### config.mk
export PLATFORM = ihp-sg13g2
export DESIGN_NAME = param_tx_serializer
export DESIGN_NICKNAME = d
export VERILOG_FILES = /design/src/rtl/param_tx_serializer.sv
export SDC_FILE = /design/constraint.sdc
export NUM_CORES = 1
export LEC_CHECK = 0
export BUFFER_PORTS_ARGS = -buffer_cell sg13g2_buf_2
export CORE_MARGIN = 18
export CORE_UTILIZATION = 60
export CTS_BUF_LIST = sg13g2_buf_4
export DETAILED_ROUTE_END_ITERATION = 7
export PLACE_DENSITY = 0.9
export SLEW_MARGIN = 15
export SYNTH_ARGS = -nofsm -noshare
export SYNTH_HDL_FRONTEND = slang
export SYNTH_SLANG_ARGS = --single-unit
export TNS_END_PERCENT = 50
### constraint.sdc
create_clock -name CLK -period 1.5 [get_ports CLK]
set_input_delay 0.225 -clock CLK [delete_from_list [all_inputs] [get_ports CLK]]
set_output_delay 0.225 -clock CLK [all_outputs]
set_load 0.01 [all_outputs]
### src/rtl/param_tx_serializer.sv
// Double-buffered parallel-to-serial transmitter: a one-word holding register feeds a
// shift register, with run-time word length and bit order sampled per word.
module param_tx_serializer #(
    parameter int DATA_W = 8,
    parameter int CNT_W  = 4
) (
    input  logic              CLK,
    input  logic              RST,
    input  logic [DATA_W-1:0] p_data,
    input  logic              data_valid,
    output logic              data_ready,
    input  logic              ser_en,
    input  logic              msb_first,
    input  logic [CNT_W-1:0]  data_len,
    output logic              ser_data,
    output logic              ser_done,
    output logic              busy
);

    typedef enum logic {IDLE, SHIFT} state_t;

    localparam logic [CNT_W-1:0] FULL_LEN = CNT_W'(DATA_W);

    state_t             state_q, state_d;
    logic               hold_full_q, hold_full_d;
    logic [DATA_W-1:0]  hold_q, hold_d;
    logic [DATA_W-1:0]  shift_q, shift_d;
    logic [CNT_W-1:0]   count_q, count_d;
    logic [CNT_W-1:0]   eff_len_q, eff_len_d;
    logic               eff_order_q, eff_order_d;
    logic               ser_data_q, ser_data_d;
    logic               ser_done_q, ser_done_d;
    logic               busy_q, busy_d;

    logic               load;
    logic [CNT_W-1:0]   len_in;

    // Out-of-range lengths fall back to a full word.
    assign len_in = (data_len == '0 || data_len > FULL_LEN) ? FULL_LEN : data_len;

    always_comb begin
        state_d     = state_q;
        hold_full_d = hold_full_q;
        hold_d      = hold_q;
        shift_d     = shift_q;
        count_d     = count_q;
        eff_len_d   = eff_len_q;
        eff_order_d = eff_order_q;
        ser_data_d  = ser_data_q;
        ser_done_d  = 1'b0;
        load        = 1'b0;

        if (data_valid && !hold_full_q) begin
            hold_d      = p_data;
            hold_full_d = 1'b1;
        end

        case (state_q)
            IDLE: begin
                if (hold_full_q) begin
                    load = 1'b1;
                end
            end
            SHIFT: begin
                if (ser_en) begin
                    if (count_q < eff_len_q) begin
                        if (eff_order_q) begin
                            ser_data_d = shift_q[DATA_W-1];
                            shift_d    = {shift_q[DATA_W-2:0], 1'b0};
                        end else begin
                            ser_data_d = shift_q[0];
                            shift_d    = {1'b0, shift_q[DATA_W-1:1]};
                        end
                        count_d = count_q + 1'b1;
                    end else begin
                        ser_done_d = 1'b1;
                        if (hold_full_q) begin
                            load = 1'b1;
                        end else begin
                            state_d = IDLE;
                            count_d = '0;
                        end
                    end
                end
            end
            default: state_d = IDLE;
        endcase

        // MSB-first words are left-aligned so the top bit of the shifter is always next.
        if (load) begin
            shift_d     = msb_first ? (hold_q << (FULL_LEN - len_in)) : hold_q;
            eff_len_d   = len_in;
            eff_order_d = msb_first;
            count_d     = '0;
            hold_full_d = 1'b0;
            state_d     = SHIFT;
        end

        busy_d = (state_d == SHIFT);
    end

    always_ff @(posedge CLK or negedge RST) begin
        if (!RST) begin
            state_q     <= IDLE;
            hold_full_q <= 1'b0;
            hold_q      <= '0;
            shift_q     <= '0;
            count_q     <= '0;
            eff_len_q   <= FULL_LEN;
            eff_order_q <= 1'b0;
            ser_data_q  <= 1'b0;
            ser_done_q  <= 1'b0;
            busy_q      <= 1'b0;
        end else begin
            state_q     <= state_d;
            hold_full_q <= hold_full_d;
            hold_q      <= hold_d;
            shift_q     <= shift_d;
            count_q     <= count_d;
            eff_len_q   <= eff_len_d;
            eff_order_q <= eff_order_d;
            ser_data_q  <= ser_data_d;
            ser_done_q  <= ser_done_d;
            busy_q      <= busy_d;
        end
    end

    assign data_ready = !hold_full_q;
    assign ser_data   = ser_data_q;
    assign ser_done   = ser_done_q;
    assign busy       = busy_q;

endmodule

After elaboration in Yosys (flattened, before gate mapping) --
Index checks and enable logic that the tools add are counted. W data, S select, Z words.
Operators by class: eq/ne operators 1, reductions and logical operators 11, shift-type cells 1, $mul 0, order comparisons 2, add/subtract/negate cells 2, multiplexer cells 26, bitwise gates (word level) 1, divide/modulo/power cells 0
Operators with widths (count):
- $mux W8 | 6
- $mux W4 | 6
- $mux W1 | 13
- $reduce_and A3 Y1 | 3
- $reduce_bool A2 Y1 | 4
- $shl A8 B4 Y8 | 1
- $add A4 B1 Y4 const B | 1
- $gt A4 B4 Y1 const B | 1
- $logic_not A4 Y1 | 1
- $lt A4 B4 Y1 | 1
- $sub A4 B4 Y4 const A | 1
- $ne A3 B1 Y1 const B | 1
- $pmux W1 S2 | 1
- $logic_and A1 B1 Y1 | 1
- $logic_not A1 Y1 | 1
- $logic_or A1 B1 Y1 | 1
- $not A1 Y1 | 1
Storage, ports and cells: register bits 29, memories 0, input bits 17, bits in writable memories 0, memory bits (read-only) 0, output and inout bits 4, latch bits 0

Longest topological paths before layout --
Gate-level depths: netlist (run 1).
depth after elaboration 7, depth in mapped cells 8

Worst setup path before layout (run 1) --
OpenSTA, ideal clock, no wires.
path type register to register, start point register count_q[1], end point register shift_q[2], arrival 1.158 ns, period minus slack after synthesis 1.279 ns, path buffers 1, library setup time 0.122 ns, slack 0.221 ns, required time 1.378 ns, cell stages (with the launch flop) 8, path through dfrbpq_1 -> nand2b_2 -> a21oi_2 -> nand2b_1 -> a221oi_1 -> buf_8 -> mux2_1 -> mux2_1
Between the ends: cells in the longest elaborated chain, start to end 6, elaborated cells on any way between the ends 9
RTL lines:
- start: declaration | RTL line 28 | logic [CNT_W-1:0] count_q, count_d;
- start signal: assignment | RTL line 119 | count_q <= count_d;
- $lt A4 B4 Y1 * | RTL line 66 | if (count_q < eff_len_q) begin
- $mux W1 | RTL line 66
- $mux W1 | RTL line 65 | if (ser_en) begin
- $pmux W1 S2 | RTL line 58 | case (state_q)
- $reduce_bool A2 Y1 (no line)
- $reduce_and A3 Y1 (no line)
- end signal: assignment | RTL line 118 | shift_q <= shift_d;
- end: declaration | RTL line 27 | logic [DATA_W-1:0] shift_q, shift_d;
Mark *: on every way between the ends. The rest lies on a longest branch, timed or not. A chain may end at the register's enable or synchronous reset.

Worst setup path after layout (run 1) --
start point register count_q[1], end point register shift_q[7]
The elaborated chain is that of the path after synthesis.

==> Implementation_results.wiki, run 1 <==
{| class="wikitable"
! Metric !! Value
|-
| Outcome || finished, final reports clean
|-
| Leakage Power || 0.1255 uW
|-
| Register bit total from synthesis || 29
|-
| Residual antenna-violating net count after detailed routing || 0
|-
| Synth Flop Type || sg13g2_dfrbpq_1
|-
| Worst supply voltage drop on vdd || 6.578 mV
|-
| Cell Pwr Density || 916.8 nW/um2
|-
| Total number of vias || 1486
|-
| Num CTS Buffers || 9
|-
| Hold Path Depth || 3
|-
| Buf+Inv Stages, Crit Path || 1
|-
| Hold-fix buffer count after cts || 0
|-
| Hold_sp || p_data[1]
|-
| Leading cell types by total area after synthesis || sg13g2_dfrbpq_1, sg13g2_mux2_1, sg13g2_o21ai_1
|-
| Share of post-route cells with drive strength above 1 || 0.1695
|-
| Hold violation total from the final report || 0
|-
| Overflow after GRT || 0
|-
| Number of rows created at floorplan || 19
|-
| CTS sink cnt || 29
|-
| Largest net degree at the start of global routing || 9
|-
| R2r startpoint || count_q[1]
|-
| Share of total power in the clock network || 0.123
|-
| Commonest cells in the netlist || sg13g2_dfrbpq_1, sg13g2_mux2_1, sg13g2_o21ai_1, sg13g2_inv_1, sg13g2_nor2_1
|-
| Length in cells of the worst reg-to-reg path || 7
|-
| Critical path cell sequence || nand2b_2, a21oi_2, nand2b_1, a221oi_1, buf_1, mux2_2, mux2_1
|-
| Timing-limited maximum frequency || 748.4 MHz
|-
| Overall die area || 12080 um2
|-
| Data required time at the worst endpoint || 1.60 ns
|-
| Count of maximum capacitance violations || 0
|-
| # nets final || 252
|-
| Placeable core region || 5274 um2
|-
| Port Buffers || 20
|-
| Final setup violating endpoints || 0
|-
| Part of the Yosys area used for sequential elements || 0.4336
|-
| Width of the chip || 109.9 um
|-
| Slew Limit Headroom || 0.8560
|-
| CTS H-tree lvls || 3
|-
| Least-Margin Pin Slew || 0.3611 ns
|-
| Pins over their slew limit || 0
|-
| Drt wl/cell || 23.69 um
|-
| Taps Inserted || 0
|-
| Average size of a mapped cell || 16.63 um2
|-
| GRT Util Overall || 0.06843
|-
| Global-route wire length before repair || 9115 um
|-
| Worst-case clock skew || 0.004270 ns
|-
| DR DRC count || 0
|-
| Period utilisation layout || 0.8908
|-
| Root Buffer || sg13g2_buf_4
|-
| Synth Cell Area || 3277 um2
|-
| Synthesized Nets || 214
|-
| Vias per Instance || 6.297
|-
| Clock Path Buffers || 2
|-
| Vert. Die Dim || 109.9 um
|-
| Final routed wirelength across all metal layers || 5590 um
|-
| Endpoint arrival time on the critical path || 1.43 ns
|-
| Family with the most delay on the worst path || multiplexers
|-
| Worst path slowest cell || sg13g2_buf_1
|-
| R2r endpoint || shift_q[7]
|-
| Initial antenna violation count || 0
|-
| Sw Ratio || 0.2732
|-
| Int Pwr || 2411 uW
|-
| Post-layout min period || 1.336 ns
|-
| Worst Hold Margin || 0.1641 ns
|-
| Sw power || 906.2 uW
|-
| Class of the most critical hold timing path || in2reg
|-
| Via count of the first global-routing pass || 1504
|-
| Area Overhead vs Synth || 10.41%
|-
| Part of the power in registers || 0.519
|-
| Effective utilization at floorplan || 0.6213
|-
| Final weighted congestion of routability-driven global placement || 0.4752
|-
| Clock-pin slew of the registers on the worst-case setup and hold paths || 0.04 ns
|-
| Fraction of synthesized cell area taken by the top area cell type || 0.4336
|-
| Startpoint class of the critical path || flip-flop
|-
| Most area-hungry cell type in the Yosys netlist || sg13g2_dfrbpq_1
|-
| Number of distinct standard cells referenced by the synthesized netlist || 33
|-
| Register-to-register setup slack || 0.16 ns
|-
| Count of cells resized by post-cts repair || 0
|-
| Terminating pin of the worst hold path || hold_q[1]
|-
| Max-fanout violation count || 0
|-
| CTS tree || built
|-
| Detailed Place HPWL || 4511 um
|-
| Number of ports placed on the die boundary || 21
|-
| Post-Route Setup TNS || 0 ns
|-
| Clock latency at the later pin of the worst-skew pair || 0.22 ns
|-
| Pre-Repair DR Iteration Count || 4
|-
| Critical Path End Type || flip-flop
|-
| Filler instances || 251
|-
| Leading cell type by number of instances after synthesis || sg13g2_dfrbpq_1
|-
| Number of diodes added for antenna fixing || 0
|-
| Gate count after technology mapping || 197
|-
| Part of the total power dissipated in combinational logic || 0.358
|-
| First DRT Iteration DRCs || 116
|-
| Slowest Stage Delay on Critical Path || 0.23 ns
|-
| Crit Path Class || reg2reg
|-
| Post-CTS Setup Bufs || 0
|-
| Worst Path Max Fanout || 8
|-
| Unrepaired setup endpoints after global routing || false
|-
| Warning count from the yosys run || 1
|}
worst register-to-register path: stages, from the launching register on:
cell	delay, ns
sg13g2_dfrbpq_1	0.21
sg13g2_nand2b_2	0.13
sg13g2_a21oi_2	0.09
sg13g2_nand2b_1	0.08
sg13g2_a221oi_1	0.14
sg13g2_buf_1	0.23
sg13g2_mux2_2	0.23
sg13g2_mux2_1	0.11
cell families (layout without fill, tap and decap cells):
family | after synthesis | in the layout | share of synthesized area
simple gates | 69 | 69 | 0.1877
buf+inv | 24 | 63 | 0.05925
xor+xnor | 3 | 3 | 0.01329
compound gates | 41 | 41 | 0.1257
mux | 31 | 31 | 0.1805
flops | 29 | 29 | 0.4336
power groups by stage:
stage	Clock, uW	Sequential, uW	Combinational, uW
2_1_floorplan	0	1660	980
3_3_place_gp	0	1710	1130
3_5_place_dp	0	1730	1170
4_1_cts	417	1720	1180
5_1_grt	449	1750	1290
6_report	409	1720	1190
layout by cell type (no fill, tap or decap), types with 2 or more instances in the layout:
cell and instances:
sg13g2_nor2_1 15, sg13g2_dfrbpq_1 29, sg13g2_buf_1 14, sg13g2_mux2_1 25
sg13g2_buf_2 21, sg13g2_inv_1 18, sg13g2_a21o_1 4, sg13g2_a22oi_1 2
sg13g2_a221oi_1 3, sg13g2_mux2_2 5, sg13g2_and2_1 4, sg13g2_o21ai_1 20
sg13g2_a21oi_1 11, sg13g2_nor3_1 2, sg13g2_buf_4 10, sg13g2_nand3_1 8
sg13g2_or3_1 3, sg13g2_nand2_1 14, sg13g2_nor2b_1 5, sg13g2_nand2b_1 10
sg13g2_xor2_1 2
how the worst max path moves through the flow:
| stage | startpoint | end | slack, ns | depth (start not counted) |
|---|---|---|---|---|
| 2_1_floorplan | count_q[1] | shift_q[2] | 0.22 | 7 |
| 3_3_place_gp | count_q[1] | shift_q[1] | 0.21 | 7 |
| 3_5_place_dp | count_q[1] | shift_q[7] | 0.18 | 7 |
| 4_1_cts | count_q[1] | shift_q[7] | 0.16 | 7 |
| 5_1_grt | count_q[1] | shift_q[4] | 0.08 | 8 |
| 6_report | count_q[1] | shift_q[7] | 0.16 | 7 |
state kept, by name, indices dropped and copies added (netlist names):
name / count
ser_done: 1
shift_q: 8
busy: 1
eff_order_q: 1
ser_data: 1
hold_full_q: 1
eff_len_q: 4
count_q: 4
hold_q: 8
per-layer routing:
layer | GRT usage | wire, um | vias up
Metal5 | 0 | 0 | -
Metal4 | 0.002809 | 265 | 0
Metal3 | 0.09379 | 2250 | 54
Metal2 | 0.1910 | 3075 | 651
Metal1 | - | - | 781
per-stage QoR:
stage          instances  setup slack, ns  power, uW  cell area (um2)  utilization
2_1_floorplan        197           0.2206       2642             3277            -
3_3_place_gp         224           0.2142       2844             3471       0.6581
3_5_place_dp         224           0.1757       2903             3471       0.6581
4_1_cts              236           0.1636       3319             3618       0.6859
5_1_grt              236          0.07733       3490             3618       0.6859
6_report             236           0.1638       3317             3618       0.6859
layout make-up:
class	count	area, um2	area share
clock inverter	3	16.33	0.004514
multi-input combinational	144	1662	0.4594
inverter	15	81.65	0.02257
sequential	29	1421	0.3927
timing repair buffer	36	306.6	0.08475
clock buffer	9	130.6	0.03611
(Power assumes the default switching activity.)
==> inputs of run 2 (changes only) <==
--- a/config.mk
+++ b/config.mk
@@ -10,6 +10,7 @@
 export CORE_UTILIZATION = 60
 export CTS_BUF_LIST = sg13g2_buf_4
 export DETAILED_ROUTE_END_ITERATION = 7
+export MAX_ROUTING_LAYER = Metal4
 export PLACE_DENSITY = 0.9
 export SLEW_MARGIN = 15
 export SYNTH_ARGS = -nofsm -noshare
==> run 2 against run 1 <==
Count of clock-buffer cells in the layout is the same. Setup slack got worse by 0.011 ns. Sequential share of layout area did not move. Register-to-register slack barely moved. Hold slack improved by 0.00086 ns. Routed wire length rose by 0.14%. Cell area unchanged. Fmax decreased by 0.85%. Largest cell class unchanged.
==> Implementation_results.wiki, run 2 (same netlist as run 1, synthesis figures left out) <==
{| class="wikitable"
! Metric !! Value
|-
| Outcome || finished, final reports clean
|-
| Part of the power in registers || 0.519 (about the same)
|-
| Hold violation total from the final report || 0 (unchanged)
|-
| Timing-limited maximum frequency || 742.1 MHz (-0.85%)
|-
| Worst supply voltage drop on vdd || 6.596 mV (+0.27%)
|-
| Worst Path Max Fanout || 8 (unchanged)
|-
| Largest registers in the final layout || hold_q x8, shift_q x8
|-
| # nets final || 252 (unchanged)
|-
| Int Pwr || 2411 uW (about the same)
|-
| Area of the multi-input gates || 1662 um2 (unchanged)
|-
| Effective utilization at floorplan || 0.6213 (unchanged)
|-
| Pins over their slew limit || 0 (unchanged)
|-
| Total number of vias || 1493 (+0.47%)
|-
| Register-to-register setup slack || 0.15 ns (about the same)
|-
| Worst Hold Margin || 0.1649 ns (+0.0008580 ns)
|-
| Vert. Die Dim || 109.9 um (unchanged)
|-
| CTS sink cnt || 29 (unchanged)
|-
| Sw Ratio || 0.2732 (about the same)
|-
| Cell Pwr Density || 916.9 nW/um2 (about the same)
|-
| Post-layout min period || 1.348 ns (+0.01139 ns)
|-
| Count of cells resized by post-cts repair || 0 (unchanged)
|-
| Unrepaired setup endpoints after global routing || false
|-
| R2r startpoint || count_q[1]
|-
| Worst-case clock skew || 0.004131 ns (-0.0001387 ns)
|-
| Length of routed Metal4 wiring || 329 um (+24%)
|-
| Via count of the first global-routing pass || 1526 (+1.5%)
|-
| Width of the chip || 109.9 um (unchanged)
|-
| DR DRC count || 0 (unchanged)
|-
| Data required time at the worst endpoint || 1.60 ns (about the same)
|-
| Number of rows created at floorplan || 19 (unchanged)
|-
| CP endpoint || shift_q[7]
|-
| R2r endpoint || shift_q[7]
|-
| Most frequent cells in the layout || sg13g2_dfrbpq_1, sg13g2_mux2_1, sg13g2_buf_2
|-
| Taps Inserted || 0 (unchanged)
|-
| Startpoint class of the critical path || flip-flop
|-
| Slew Limit Headroom || 0.8556 (about the same)
|-
| Routed wire length on Metal3 || 2236 um (-0.62%)
|-
| Beginning of the critical path || count_q[1]
|-
| Pre-CTS setup slack || 0.1757 ns (unchanged)
|-
| Endpoint arrival time on the critical path || 1.44 ns (about the same)
|-
| Clock-pin slew of the registers on the worst-case setup and hold paths || 0.04 ns (about the same)
|-
| Count of maximum capacitance violations || 0 (unchanged)
|-
| Clock latency at the later pin of the worst-skew pair || 0.22 ns (about the same)
|-
| Detailed Place HPWL || 4511 um (unchanged)
|-
| Max-fanout violation count || 0 (unchanged)
|-
| GRT Util Overall || 0.09565 (+0.02722)
|-
| Leading cell type in the layout, fill and taps excluded || sg13g2_dfrbpq_1
|-
| Number of ports placed on the die boundary || 21 (unchanged)
|-
| CTS H-tree lvls || 3 (unchanged)
|-
| Area Overhead vs Synth || 10.41% (unchanged)
|-
| Overflow after GRT || 0 (unchanged)
|-
| Seq. cell area || 1421 um2 (unchanged)
|-
| First DRT Iteration DRCs || 170 (+47%)
|-
| Placeable core region || 5274 um2 (unchanged)
|-
| Share of post-route cells with drive strength above 1 || 0.1695 (unchanged)
|-
| Filler instances || 251 (unchanged)
|-
| Final setup violating endpoints || 0 (unchanged)
|-
| Final weighted congestion of routability-driven global placement || 0.5912 (+24%)
|-
| Clock Path Buffers || 2 (unchanged)
|-
| Vias per Instance || 6.326 (+0.47%)
|-
| Overall die area || 12080 um2 (unchanged)
|-
| Critical Path End Type || flip-flop
|-
| Post-CTS Setup Bufs || 0 (unchanged)
|-
| Num CTS Buffers || 9 (unchanged)
|-
| Post-Route Setup TNS || 0 ns (unchanged)
|-
| Hold-fix buffer count after cts || 0 (unchanged)
|-
| Share of total power in the clock network || 0.123 (about the same)
|-
| Least-Margin Pin Slew || 0.3620 ns (+0.0009420 ns)
|-
| Period utilisation layout || 0.8984 (+0.007591)
|-
| Crit Path Class || reg2reg
|-
| Part of the total power dissipated in combinational logic || 0.358 (about the same)
|-
| Final routed wirelength across all metal layers || 5598 um (+0.14%)
|-
| Number of diodes added for antenna fixing || 0 (unchanged)
|-
| Largest net degree at the start of global routing || 9 (unchanged)
|-
| Root Buffer || sg13g2_buf_4
|-
| Sw power || 906.4 uW (about the same)
|-
| Drt wl/cell || 23.72 um (+0.14%)
|-
| Overall Power || 3317 uW (about the same)
|-
| Class of the most critical hold timing path || in2reg
|-
| Initial antenna violation count || 0 (unchanged)
|-
| Pre-Repair DR Iteration Count || 4 (unchanged)
|-
| Global-route wire length before repair || 9115 um (unchanged)
|-
| Length in cells of the worst reg-to-reg path || 7 (unchanged)
|-
| Final critical-path setup slack || 0.1524 ns (-0.01139 ns)
|-
| Port Buffers || 20 (unchanged)
|-
| WL Metal2 || 3032 um (-1.4%)
|-
| Leakage Power || 0.1255 uW (unchanged)
|-
| CTS tree || built
|-
| Residual antenna-violating net count after detailed routing || 0 (unchanged)
|}
-- run 2: cell type report --
type                            instances  area share
Timing Repair Buffer                   36     0.08475
Inverter                               15     0.02257
Clock inverter                          3    0.004514
Clock buffer                            9     0.03611
Multi-Input combinational cell        144      0.4594
Sequential cell                        29      0.3927
-- run 2: metal layers --
metal	share of wire	GRT usage	vias to the layer above
Metal1	-	-	781
Metal2	0.54	0.1906	652
Metal3	0.40	0.09349	60
Metal4	0.059	0.003612	0
Metal5	0	-	-
-- run 2: critical path, cell delays in order (launching register included) --
cell             delay [ns]
sg13g2_dfrbpq_1        0.21
sg13g2_nand2b_2        0.13
sg13g2_a21oi_2         0.09
sg13g2_nand2b_1        0.08
sg13g2_a221oi_1        0.14
sg13g2_buf_1           0.24
sg13g2_mux2_2          0.23
sg13g2_mux2_1          0.11
-- run 2: power by group through the flow --
stage	registers (uW)	clock network [uW]	logic (uW)
final	1720	409	1190
after global routing	1750	449	1290
after CTS	1720	417	1180
after detailed placement	1730	0	1170
after global placement	1710	0	1130
after floorplan	1660	0	980
-- run 2: worst min-delay path by stage --
stage | start | endpoint | slack [ns] | depth (start not counted)
4_1_cts | p_data[2] | hold_q[2] | 0.16 | 3
5_1_grt | p_data[2] | hold_q[2] | 0.15 | 3
6_report | p_data[2] | hold_q[2] | 0.16 | 3
3_5_place_dp | ser_data | ser_data | 0.29 | 2
3_3_place_gp | ser_data | ser_data | 0.29 | 2
2_1_floorplan | hold_q[6] | hold_q[6] | 0.29 | 2
-- run 2: stage by stage --
stage	util	area (um2)	cells
floorplan	-	3277	197
global placement	0.6581	3471	224
detailed placement	0.6581	3471	224
CTS	0.6859	3618	236
global route	0.6859	3618	236
finish	0.6859	3618	236
